==> src/rtl/fifo_rr_drain_arbiter_pkg.sv <==
// Shared types and helpers for the FIFO drain arbiters.
package fifo_arb_pkg;

  typedef enum logic {
    ARB_IDLE  = 1'b0,
    ARB_GRANT = 1'b1
  } arb_state_t;

  // Bits needed to index n items, never less than one bit.
  function automatic int clog2_min1(input int n);
    int w;
    w = 0;
    for (int i = 0; i < 31; i++) begin
      if ((1 << i) < n) w = i + 1;
    end
    return (w < 1) ? 1 : w;
  endfunction

endpackage

==> src/rtl/fifo_rr_drain_arbiter_rr_pick.sv <==
// Rotating-priority picker: first set request strictly after 'last', with wrap.
module rr_pick
  import fifo_arb_pkg::*;
#(
  parameter int N_CH = 4
) (
  input  logic [N_CH-1:0]             req,
  input  logic [clog2_min1(N_CH)-1:0] last,
  output logic                        found,
  output logic [clog2_min1(N_CH)-1:0] idx
);

  localparam int CH_W = clog2_min1(N_CH);

  logic [2*N_CH-1:0] req_dbl;
  logic [N_CH-1:0]   req_rot;
  int                base;
  int                pos;

  // Rotate the doubled request vector so the search always scans from bit 0.
  always_comb begin
    req_dbl = {req, req};
    base    = (int'(last) >= N_CH - 1) ? 0 : int'(last) + 1;
    req_rot = N_CH'(req_dbl >> base);
    found   = 1'b0;
    idx     = '0;
    pos     = 0;
    for (int i = 0; i < N_CH; i++) begin
      if (!found && req_rot[i]) begin
        found = 1'b1;
        pos   = base + i;
        if (pos >= N_CH) pos = pos - N_CH;
        idx   = CH_W'(pos);
      end
    end
  end

endmodule

==> src/rtl/fifo_rr_drain_arbiter.sv <==
// Round-robin drain of N_CH show-ahead FIFOs into one tagged valid/ready stream.
module fifo_rr_drain_arbiter
  import fifo_arb_pkg::*;
#(
  parameter int N_CH      = 4,
  parameter int DWIDTH    = 4,
  parameter int MAX_BURST = 4
) (
  input  logic                        clk_i,
  input  logic                        srst_i,
  input  logic [N_CH-1:0]             fifo_empty_i,
  input  logic [N_CH*DWIDTH-1:0]      fifo_q_i,
  output logic [N_CH-1:0]             fifo_rdreq_o,
  output logic [DWIDTH-1:0]           out_data_o,
  output logic [clog2_min1(N_CH)-1:0] out_ch_o,
  output logic                        out_valid_o,
  input  logic                        out_ready_i,
  output logic                        busy_o
);

  localparam int CH_W = clog2_min1(N_CH);
  localparam int BC_W = clog2_min1(MAX_BURST + 1);

  arb_state_t        state;
  logic [CH_W-1:0]   grant;
  logic [CH_W-1:0]   last_grant;
  logic [BC_W-1:0]   burst_cnt;

  logic [N_CH-1:0]   req_vec;
  logic              pick_found;
  logic [CH_W-1:0]   pick_idx;

  logic              load_en;
  logic              pop;
  logic              grant_empty;
  logic [DWIDTH-1:0] grant_head;

  logic              vld_p1;
  logic [DWIDTH-1:0] data_p1;
  logic [CH_W-1:0]   ch_p1;

  assign req_vec = ~fifo_empty_i;

  rr_pick #(
    .N_CH (N_CH)
  ) u_rr_pick (
    .req   (req_vec),
    .last  (last_grant),
    .found (pick_found),
    .idx   (pick_idx)
  );

  assign grant_empty = fifo_empty_i[grant];
  assign grant_head  = fifo_q_i[int'(grant)*DWIDTH +: DWIDTH];
  assign load_en     = !vld_p1 || out_ready_i;
  assign pop         = (state == ARB_GRANT) && load_en && !grant_empty;

  // Pop strobe: one-hot on the granted channel, held off during reset.
  always_comb begin
    fifo_rdreq_o = '0;
    if (pop && !srst_i) fifo_rdreq_o = N_CH'(1) << grant;
  end

  // Arbitration FSM: one idle cycle to pick, then a burst until limit or empty.
  always_ff @(posedge clk_i) begin
    if (srst_i) begin
      state      <= ARB_IDLE;
      grant      <= '0;
      last_grant <= CH_W'(N_CH - 1);
      burst_cnt  <= '0;
    end else begin
      case (state)
        ARB_IDLE: begin
          if (pick_found) begin
            grant      <= pick_idx;
            last_grant <= pick_idx;
            burst_cnt  <= '0;
            state      <= ARB_GRANT;
          end
        end
        ARB_GRANT: begin
          if (pop) begin
            if (burst_cnt == BC_W'(MAX_BURST - 1)) state <= ARB_IDLE;
            else burst_cnt <= burst_cnt + BC_W'(1);
          end else if (grant_empty) begin
            state <= ARB_IDLE;
          end
        end
        default: state <= ARB_IDLE;
      endcase
    end
  end

  // Output stage: loads only when empty or being accepted, so stalls never drop or repeat.
  always_ff @(posedge clk_i) begin
    if (srst_i) begin
      vld_p1  <= 1'b0;
      data_p1 <= '0;
      ch_p1   <= '0;
    end else if (load_en) begin
      vld_p1 <= pop;
      if (pop) begin
        data_p1 <= grant_head;
        ch_p1   <= grant;
      end
    end
  end

  assign out_valid_o = vld_p1;
  assign out_data_o  = data_p1;
  assign out_ch_o    = ch_p1;
  assign busy_o      = (state == ARB_GRANT) || vld_p1;

endmodule

==> config.mk <==
export PLATFORM = ihp-sg13g2
export DESIGN_NAME = fifo_rr_drain_arbiter
export DESIGN_NICKNAME = d
export VERILOG_FILES = /design/src/rtl/fifo_rr_drain_arbiter_pkg.sv /design/src/rtl/fifo_rr_drain_arbiter_rr_pick.sv /design/src/rtl/fifo_rr_drain_arbiter.sv
export SDC_FILE = /design/constraint.sdc
export NUM_CORES = 1
export LEC_CHECK = 0
export BUFFER_PORTS_ARGS = -buffer_cell sg13g2_buf_4
export CAP_MARGIN = 20
export CORE_AREA = 20 20 83 86
export CTS_CLUSTER_DIAMETER = 30
export CTS_CLUSTER_SIZE = 8
export DETAILED_ROUTE_END_ITERATION = 6
export DIE_AREA = 0 0 103 106
export GPL_ROUTABILITY_DRIVEN = 0
export PLACE_DENSITY = 0.79
export RECOVER_POWER = 50
export SLEW_MARGIN = 5
export SYNTH_ARGS = -nofsm -noshare
export SYNTH_HDL_FRONTEND = slang
export SYNTH_HIERARCHICAL = 1
export SYNTH_SLANG_ARGS = --single-unit
==> constraint.sdc <==
create_clock -name clk_i -period 2.1 [get_ports clk_i]
set_input_delay 0.315 -clock clk_i [delete_from_list [all_inputs] [get_ports clk_i]]
set_output_delay 0.315 -clock clk_i [all_outputs]
set_load 0.005 [all_outputs]
=== Word-level counts from Yosys, hierarchy flattened ===
Cells that the tools add are included.

* Register bits: 15
* Input bits: 23
* Output and inout port bits: 12

* Add/subtract/negate cells: 9
* Order comparisons: 6
* Equality and inequality tests: 4
* Shift operators: 3
* Muxes and demuxes: 25
* Bitwise operators: 2
* Reductions and logical operators: 17

{| class="wikitable"
|+ Operators with widths
! operator !! count
|-
| $ge A32 B4 Y1 const B || 4
|-
| $add A32 B3 Y32 const B || 2
|-
| $add A32 B2 Y32 const B || 1
|-
| $shr A8 B32 Y4 || 1
|-
| $mux W2 || 8
|-
| $shiftx A16 B5 Y4 || 1
|-
| $mux W3 || 4
|-
| $mux W1 || 9
|-
| $sub A2 B1 Y2 const B || 4
|-
| $logic_and A1 B1 Y1 || 6
|-
| $logic_not A1 Y1 || 6
|-
| $pmux W3 S2 || 1
|-
| $mux W4 || 1
|-
| $ne A2 B2 Y1 const B || 2
|-
| $not A4 Y4 || 1
|-
| $reduce_and A2 Y1 || 2
|-
| $shl A1 B2 Y4 const A || 1
|-
| $add A2 B1 Y3 const B || 1
|-
| $add A3 B1 Y3 const B || 1
|-
| $eq A3 B2 Y1 const B || 1
|-
| $lt A2 B3 Y1 const B || 1
|-
| $reduce_and A3 Y1 || 1
|-
| $bmux W1 S2 || 1
|-
| $ge A2 B2 Y1 const B || 1
|-
| 4 further kinds || 5
|}

=== Depth between registers and ports, before layout ===
Gate-level depths: netlist (run 1).

* Depth after elaboration: 15
* Depth in mapped cells: 6
* Gate-level depth less buffers: 6

=== Modules after synthesis ===
Netlist (run 1), hierarchy kept.

{| class="wikitable"
|+ By module, submodules not included
! module !! times used !! cells each !! area an instance (µm²)
|-
| fifo_rr_drain_arbiter || 1 || 90 || 1602.1
|-
| rr_pick || 1 || 14 || 136.0
|}

=== Least setup slack after synthesis (run 1) ===
OpenSTA, ideal clock, no wires.

* Path type: reg-to-output
* From: register grant[0]
* To: output port fifo_rdreq_o[2]
* Arrival time: 796 ps
* Data required time: 1785 ps
* Path slack: 989 ps
* Stages on the path, launching flop included: 5
* Path through: dfrbpq_1 > buf_1 > mux2_1 > nand4_1 > nor3_1

* Longest elaborated chain between the ends: 6

{| class="wikitable"
|+ RTL lines
! item !! RTL line !! RTL
|-
| start: declaration || fifo_rr_drain_arbiter.sv:25 || <nowiki>logic [CH_W-1:0] grant;</nowiki>
|-
| start signal: assignment || fifo_rr_drain_arbiter.sv:75 || <nowiki>grant <= pick_idx;</nowiki>
|-
| $bmux W1 S2 || fifo_rr_drain_arbiter.sv:53 || <nowiki>assign grant_empty = fifo_empty_i[grant];</nowiki>
|-
| $mux W1 (not written as such) || fifo_rr_drain_arbiter.sv:53 ||
|-
| $logic_not A1 Y1 || fifo_rr_drain_arbiter.sv:56 || <nowiki>assign pop = (state == ARB_GRANT) && load_en && !grant_empty;</nowiki>
|-
| $logic_and A1 B1 Y1 || fifo_rr_drain_arbiter.sv:56 ||
|-
| $logic_and A1 B1 Y1 || fifo_rr_drain_arbiter.sv:61 || <nowiki>if (pop && !srst_i) fifo_rdreq_o = N_CH'(1) << grant;</nowiki>
|-
| $mux W4 * || fifo_rr_drain_arbiter.sv:61 ||
|-
| end: declaration || fifo_rr_drain_arbiter.sv:13 || <nowiki>output logic [N_CH-1:0] fifo_rdreq_o,</nowiki>
|}

Mark *: on every way between the ends. The rest lies on a longest branch, timed or not. The select of a mux whose other input is x is not followed.

=== Worst setup path after layout (run 1) ===
* From: register grant[1]
* To: register burst_cnt[0]

* Longest elaborated chain between the ends: 6

{| class="wikitable"
|+ RTL lines
! item !! RTL line !! RTL
|-
| $bmux W1 S2 || fifo_rr_drain_arbiter.sv:53 ||
|-
| $mux W1 (not written as such) || fifo_rr_drain_arbiter.sv:53 ||
|-
| $logic_not A1 Y1 || fifo_rr_drain_arbiter.sv:56 ||
|-
| $logic_and A1 B1 Y1 || fifo_rr_drain_arbiter.sv:56 ||
|-
| $ne A2 B1 Y1 (no source line) || - ||
|-
| $reduce_and A3 Y1 (no source line) || - ||
|-
| end signal: assignment || fifo_rr_drain_arbiter.sv:84 || <nowiki>else burst_cnt <= burst_cnt + BC_W'(1);</nowiki>
|-
| end: declaration || fifo_rr_drain_arbiter.sv:27 || <nowiki>logic [BC_W-1:0] burst_cnt;</nowiki>
|}

No other way between the ends. The select of a mux whose other input is x is not followed.
A chain may end at the register's enable or synchronous reset.

==> results of run 1 <==
## state kept, by name, indices dropped and copies added (netlist names)
name / cells
last_grant: 2
grant: 2
state: 1
burst_cnt: 3
out_ch_o: 2
out_data_o: 4
out_valid_o: 1
## per-stage QoR
step                      util, %  cells  worst slack, ps
after CTS                    61.9    159              632
after global placement       60.6    153              691
after floorplan                 -    118              989
after global routing         61.7    159              481
after detailed placement     60.6    153              641
final                        61.7    159              636
## layout by cell type, fill, tap and decap left out, types with 4 or more instances in the layout
master	n
nor2_1	6
buf_4	25
buf_1	6
inv_1	10
dlygate4sd2_1	8
tiehi	15
dfrbpq_1	15
nand2b_1	7
nor2b_1	4
nand2_1	16
mux2_1	4
buf_2	5
mux4_1	5
a21oi_1	16
## critical path: stages, from the launching register on
cell	delay, ps
dfrbpq_1	350
mux4_1	310
nor3_2	80
buf_1	160
buf_1	170
mux2_1	190
and3_1	80
## cell usage after synthesis, drive strengths merged, types with 3 or more instances
master,number,area (um2)
mux2,4,72.6
nand2,16,116
nor3,3,34.5
a21oi,16,145
nor2,6,43.5
o21ai,3,27.2
inv,9,49.0
buf,4,83.5
mux4,5,191
nand2b,7,63.5
dfrbpq,15,735
nor2b,4,36.3
## cell families after synthesis
group                  Yosys count
buffers and inverters           13
flip-flops                      15
other                            1
AO/OA/AOI/OAI                   22
multiplexers                     9
AND/OR/NAND/NOR                 44
## how the worst min path moves through the flow
stage                     to          start  slack [ps]
5_1_grt                state         srst_i         250
2_1_floorplan    out_ch_o[1]    out_ch_o[1]         290
3_3_place_gp     out_ch_o[1]    out_ch_o[1]         300
3_5_place_dp   out_data_o[0]  out_data_o[0]         300
6_report        burst_cnt[1]         srst_i         270
4_1_cts         burst_cnt[1]         srst_i         260
## where the power goes
group / switching [mW] / total [mW] / internal [mW]
clock: 0.0665 / 0.115 / 0.0484
sequential: 0.0147 / 0.422 / 0.407
combinational: 0.0496 / 0.125 / 0.0753
## metal layers
layer	vias to the layer above	track usage [%]	part of all wire, %
Metal1	472	-	-
Metal3	11	8.16	45
Metal5	-	0	0
Metal4	0	0	2.1
Metal2	382	13.9	53
## area by class of cell
type | count | area, um2 | area share (%)
inverters | 9 | 49.0 | 2.10
tie cells | 15 | 109 | 4.67
multi-input cells | 75 | 864 | 37.1
flip-flops and latches | 15 | 735 | 31.5
repair buffers | 39 | 523 | 22.4
clock inverters | 1 | 5.44 | 0.234
clock buffers | 5 | 45.4 | 1.95
==> reports/results.tsv, run 1 <==
metric	value	unit
Max rail drop VDD	0.00331	V
Max Clock Skew	6.76	ps
Netlist Area Pre-Place	1740	um2
cts bufs inserted	5	
crit share post-route	69.7	%
final wirelength	3.80	mm
largest family of logic cells by synthesized area	simple AND/OR/NAND/NOR gates	
CTS root buffer	buf_2	
# clock sinks	15	
R2R Setup Slk	640	ps
row count	16	
vias post-DR	865	
Crit. End Element	flop	
Hold Path Class	in2reg	
Starting Density	46.1	%
#FFs+latches synth	15	
max-fanout violation count	0	
max-cap viol count	0	
Buffers on Ports	34	
post-route cell area	2330	um2
FF-to-FF Start	grant[1]	
hold depth	2	
clk buf depth	2	
Critical Path Sink	burst_cnt[0]	
share of cells above drive strength 1	20.1	%
Critical Path Start	grant[1]	
Crit Path Class	reg2reg	
largest net degree at the start of global routing	9	
number of DRC markers in iteration 0	32	
I/O pin count	35	
CTS Hold Bufs	0	
number of global-route vias before repair	922	
core area	3770	um2
CTS tree	done	
first-pass GRT wire length	6.07	mm
Filler cells	190	
max frequency	683	MHz
Critical R2R Capture	burst_cnt[0]	
Synthesis Warnings	4	
DR WL/cell	23.9	um
overflow left after global routing	0	
Slew Limit Headroom	89.4	%
initial antenna violation count	0	
# DRC	0	
distinct cell type count after synthesis	26	
synthesis-to-layout area growth	34.0	%
worst-path maximum fanout	8	
critical path data arrival time	1540	ps
Final TNS setup	0	ps
post-DP HPWL	3.24	mm
post-synthesis mux area share	15.1	%
outcome	finished, final reports clean	
full die area	10900	um2
Final min period	1460	ps
Primary FF master, synth	dfrbpq_1	
drt pass-1 iters	4	
post_cts resized	0	
Pins Over Slew Limit	0	
Final setup viols	0	
critical path launch point type	flop	
XOR/XNOR Fraction of Synth Area	0	%
Hold Slack	271	ps
DR WL Metal4	78	um
Synth Instances	104	
Seq/Total Area, Yosys	42.3	%
Metal3 WL	1.71	mm
Final Hold Viols	0	
vias per cell	5.44	
die span in y	106	um
Cell Area, Placed	2290	um2
RSZ-0062 raised after global routing	no	
WP data required	2180	ps
All-Layer GR Usage	5.31	%
clock latency on the worst-skew pair	190	ps
post-synthesis compound-gate area fraction	12.1	%
tap cell instance count	0	
Die Wd	103	um
Worst R2R Path Depth	6	
measured slew at the worst slew-check pin	266	ps
syn avg cell area	16.7	um2
pwr dens	284	nW/um2
Worst-path clk slew	50	ps
final net count	183	
simple-gate area share of the yosys netlist	22.4	%
postcts setup bufs	0	
Post-DRT Antenna Nets	0	
static leakage	104	nW
diodes inserted	0	
H-tree levels	2	
Metal2 wire length	2.01	mm
Final Power	662	uW
(Power assumes the default switching activity.)
==> inputs of run 2 (changes only) <==
Settings changed: PLACE_DENSITY 0.79 to 0.82.
Clock period 2.1 ns to 1.25 ns, I/O delays scaled along.
==> reports/results.tsv, run 2 (synthesis results as in run 1) <==
metric	value	unit	change
measured slew at the worst slew-check pin	197	ps	was 266 ps
final net count	189		was 183
placed insts	155		was 153
outcome	finished, final reports clean		unchanged
Starting Density	46.1	%	unchanged
Final min period	1190	ps	
cells along the critical path	mux2_1, or4_2, nor3_2, buf_4		was mux4_1, nor3_2, buf_1, buf_1, mux2_1, and3_1
Final TNS setup	0	ps	unchanged
synthesis-to-layout area growth	38.3	%	was 34.0%
All-Layer GR Usage	5.25	%	was 5.31%
row count	16		unchanged
worst-path maximum fanout	4		was 8
CP bufs+invs	1		was 2
Final Hold Viols	0		unchanged
hold path startpoint	srst_i		unchanged
Pins Over Slew Limit	0		unchanged
max reg flops	4		unchanged
post-route cell area	2400	um2	was 2330 um2
CP delay by family, top	simple AND/OR/NAND/NOR gates		was multiplexers
Buffers on Ports	34		unchanged
Hold Slack	151	ps	was 271 ps
tap cell instance count	0		unchanged
diodes inserted	0		unchanged
Critical R2R Capture	burst_cnt[1]		was burst_cnt[0]
max frequency	843	MHz	
FF-to-FF Start	grant[1]		unchanged
Register Area	737	um2	was 735 um2
max-fanout violation count	0		unchanged
I/O pin count	35		unchanged
cts bufs inserted	5		unchanged
Max Clock Skew	4.58	ps	was 6.76 ps
CTS tree	done		unchanged
Worst R2R Path Depth	5		was 6
Hold Crit Endpoint	out_data_o[2]		was burst_cnt[1]
Filler cells	192		was 190
hold depth	2		unchanged
drt pass-1 iters	4		unchanged
area of the multi-input gates	875	um2	was 864 um2
full die area	10900	um2	unchanged
Hold Path Class	in2reg		unchanged
critical path launch point type	flop		unchanged
number of global-route vias before repair	942		was 922
Crit. End Element	output pin		was flop
Crit Path Class	reg2out		was reg2reg
Worst-path clk slew	50	ps	about the same
Final setup viols	0		unchanged
CTS Hold Bufs	0		unchanged
DR WL/cell	23.1	um	was 23.9 um
final non-filler cell total	165		was 159
die span in y	106	um	unchanged
WP data required	1060	ps	was 2180 ps
number of DRC markers in iteration 0	59		was 32
final wirelength	3.82	mm	was 3.80 mm
initial antenna violation count	0		unchanged
static leakage	100	nW	was 104 nW
vias post-DR	921		was 865
R2R Setup Slk	70	ps	was 640 ps
core area	3770	um2	unchanged
share of cells above drive strength 1	23.6	%	was 20.1%
Slew Limit Headroom	92.2	%	was 89.4%
commonest non-fill, non-tap cell in the layout	buf_4		unchanged
max-cap viol count	0		unchanged
first-pass GRT wire length	6.10	mm	was 6.07 mm
largest net degree at the start of global routing	9		unchanged
Worst path slowest cell	or4_2		was dfrbpq_1
H-tree levels	2		unchanged
vias per cell	5.58		was 5.44
Die Wd	103	um	unchanged
most frequent cells in the layout	27 x buf_4, 16 x nand2_1, 16 x a21oi_1		was 25 x buf_4, 16 x nand2_1, 16 x a21oi_1
post-DP HPWL	3.23	mm	was 3.24 mm
# clock sinks	15		unchanged
critical path data arrival time	1000	ps	was 1540 ps
pwr dens	466	nW/um2	was 284 nW/um2
CTS root buffer	buf_2		unchanged
# DRC	0		unchanged
Cell Area, Placed	2300	um2	was 2290 um2
Max rail drop VDD	0.00173	V	was 0.00331 V
clock latency on the worst-skew pair	180	ps	was 190 ps
crit share post-route	94.9	%	
overflow left after global routing	0		unchanged
Post-DRT Antenna Nets	0		unchanged
clk buf depth	2		unchanged
CP peak stage delay	230	ps	was 350 ps
run 2: how the worst max path moves through the flow:
stage                    startpoint  depth (start not counted)         endpoint  slack (ps)
global route               grant[0]                          5  fifo_rdreq_o[3]         -10
global placement    fifo_empty_i[3]                          6  fifo_rdreq_o[2]         150
CTS                        grant[0]                          4  fifo_rdreq_o[0]          30
finish                     grant[0]                          4  fifo_rdreq_o[0]          60
detailed placement         grant[1]                          5    out_data_o[3]          50
floorplan                  grant[1]                          5     burst_cnt[0]         160
run 2: what timing repair did:
action,CTS,global route
gates resized for setup,1,3
setup endpoints to repair,1,7
setup buffers,0,4
gates cloned,0,0
pin swaps,0,1
run 2: through the flow:
step / utilization, % / setup slack, ps / power (mW)
detailed placement: 61.0 / 53.7 / 0.938
global route: 63.7 / -14.3 / 1.18
finish: 63.7 / 63.9 / 1.12
CTS: 62.4 / 31.4 / 1.12
global placement: 61.0 / 147 / 0.929
floorplan: - / 163 / 0.857
run 2: report_power, final:
group          switching (mW)  internal, mW  total [mW]
sequential             0.0201         0.686       0.706
clock                   0.105        0.0812       0.187
combinational          0.0931         0.134       0.227
run 2: metal layers:
layer | wire, um | share of wire (%) | up-vias | global-route usage, %
Metal1 | - | - | 485 | -
Metal5 | 0 | 0 | - | 0
Metal4 | 48 | 1.3 | 0 | 0
Metal3 | 1710 | 45 | 11 | 8.33
Metal2 | 2060 | 54 | 425 | 13.4
run 2: cell type report:
type / instances / area share (%)
multi-input combinational: 75 / 36.4
sequential: 15 / 30.6
timing repair buffer: 45 / 24.3
tie: 15 / 4.53
inverter: 9 / 2.04
clock buffer: 5 / 1.89
clock inverter: 1 / 0.226
==> inputs of run 3 (changes only) <==
Settings changed: BUFFER_PORTS_ARGS -buffer_cell sg13g2_buf_4 to -buffer_cell sg13g2_buf_2, GPL_TIMING_DRIVEN set to 0.
==> reports/results.tsv, run 3 (synthesis results as in run 1) <==
metric	value	unit	change
critical path launch point type	flop		unchanged
Critical Path Start	grant[0]		unchanged
Final Hold Viols	0		unchanged
# DRC	0		unchanged
number of DRC markers in iteration 0	67		was 59
CTS tree	done		unchanged
Starting Density	46.1	%	unchanged
outcome	finished with violations		was finished, final reports clean
RSZ-0062 raised after global routing	yes		
Final min period	1260	ps	was 1190 ps
cts bufs inserted	5		unchanged
Critical R2R Capture	burst_cnt[1]		unchanged
drt pass-1 iters	4		unchanged
tap cell instance count	0		unchanged
Metal2 wire length	2.23	mm	was 2.06 mm
final wirelength	4.12	mm	was 3.82 mm
R2R Setup Slk	80	ps	was 70 ps
Pins Over Slew Limit	0		unchanged
CTS Hold Bufs	0		unchanged
die span in y	106	um	unchanged
clk buf depth	2		unchanged
overflow left after global routing	0		unchanged
Buffers on Ports	34		unchanged
Cell Area, Placed	2170	um2	was 2300 um2
pwr dens	486	nW/um2	was 466 nW/um2
setup slack after layout	-6.16	ps	was 63.9 ps
measured slew at the worst slew-check pin	195	ps	was 197 ps
Highest Signal Layer	Metal5		was Metal4
first-pass GRT wire length	6.21	mm	was 6.10 mm
DP Worst Slack	-87.1	ps	was 53.7 ps
row count	16		unchanged
Max rail drop VDD	0.00400	V	was 0.00173 V
share of cells above drive strength 1	28.6	%	was 23.6%
worst-path maximum fanout	3		was 4
critical path data arrival time	1070	ps	was 1000 ps
largest net degree at the start of global routing	9		unchanged
final net count	192		was 189
max-fanout violation count	0		unchanged
WP data required	1060	ps	about the same
FF-to-FF Start	grant[1]		unchanged
synthesis-to-layout area growth	35.0	%	was 38.3%
max-cap viol count	0		unchanged
CTS root buffer	buf_2		unchanged
full die area	10900	um2	unchanged
max frequency	796	MHz	was 843 MHz
most frequent cells in the layout	36 x buf_2, 16 x nand2_1, 16 x a21oi_1		was 27 x buf_4, 16 x nand2_1, 16 x a21oi_1
Die Wd	103	um	unchanged
Max Clock Skew	6.27	ps	was 4.58 ps
Final setup viols	2		was 0
final non-filler cell total	168		was 165
Final Util	62.2	%	was 63.7%
post-DP HPWL	3.28	mm	was 3.23 mm
I/O pin count	35		unchanged
Filler cells	204		was 192
core area	3770	um2	unchanged
# clock sinks	15		unchanged
vias post-DR	914		was 921
commonest non-fill, non-tap cell in the layout	buf_2		was buf_4
initial antenna violation count	0		unchanged
crit share post-route	100	%	was 94.9%
static leakage	103	nW	was 100 nW
Post-DRT Antenna Nets	0		unchanged
DR WL/cell	24.5	um	was 23.1 um
placed insts	155		unchanged
Metal3 WL	1.74	mm	was 1.71 mm
post-route cell area	2350	um2	was 2400 um2
All-Layer GR Usage	5.43	%	was 5.25%
Crit. End Element	output pin		unchanged
H-tree levels	2		unchanged
diodes inserted	0		unchanged
max reg flops	4		unchanged
Hold Path Class	in2reg		unchanged
vias per cell	5.44		was 5.58
failing checks	negative setup slack		
number of global-route vias before repair	967		was 942
Worst-path clk slew	50	ps	about the same
Worst R2R Path Depth	6		was 5
DR WL Metal4	141	um	was 48 um
Critical Path Sink	fifo_rdreq_o[0]		unchanged
clock latency on the worst-skew pair	180	ps	about the same
Slew Limit Headroom	92.2	%	about the same
Crit Path Class	reg2out		unchanged
==> run 3: changes by cell type in the layout (fill, tap and decap cells not counted), sizes merged <==
cell | before | now
buf | 42 | 53
dlygate4sd2 | 8 | 0
==> run 3: per-layer routing <==
metal   track usage, %  up-vias
Metal1               -      491
Metal3            8.13       27
Metal5               0        -
Metal4               0        2
Metal2            14.6      394
==> run 3: worst min path at each step <==
| stage | from | end | slack, ps | depth (start not counted) |
|---|---|---|---|---|
| 2_1_floorplan | srst_i | burst_cnt[1] | 240 | 1 |
| 3_3_place_gp | out_ch_o[1] | out_ch_o[1] | 290 | 2 |
| 3_5_place_dp | out_data_o[2] | out_data_o[2] | 290 | 2 |
| 4_1_cts | srst_i | burst_cnt[1] | 180 | 2 |
| 5_1_grt | srst_i | burst_cnt[1] | 200 | 2 |
| 6_report | srst_i | burst_cnt[1] | 220 | 2 |
==> run 3: area by class of cell <==
cell class | instances | area, um2 | area share [%]
clock buffer | 5 | 45.4 | 1.93
multi-input combinational | 75 | 885 | 37.7
clock inverter | 1 | 5.44 | 0.232
tie | 15 | 109 | 4.64
buffer | 4 | 99.8 | 4.25
inverter | 9 | 49.0 | 2.09
sequential | 15 | 738 | 31.5
timing repair buffer | 44 | 414 | 17.6
==> run 3: timing repair <==
item                       4_1_cts  5_1_grt
resized for setup                8        8
setup buffers                    4        3
setup endpoints to repair        6        9
pin swaps                        3        2
==> run 3: power breakdown <==
| part | internal [mW] | switching, mW |
|---|---|---|
| Clock | 0.0812 | 0.105 |
| Sequential | 0.686 | 0.0185 |
| Combinational | 0.143 | 0.105 |
==> run 3: worst max-delay path, cell delays in order (launching register included) <==
cell and delay (ps):
dfrbpq_2 200, buf_2 90, mux2_1 160, or4_2 240, nor3_2 90, buf_2 100
==> run 3: metrics by stage <==
stage | hold slack (ps) | power [mW] | setup TNS, ps
CTS | 182 | 1.13 | 0
finish | 215 | 1.14 | -10.6
global route | 197 | 1.19 | -265
global placement | 287 | 0.919 | 0
detailed placement | 295 | 0.931 | -381
floorplan | 243 | 0.857 | 0
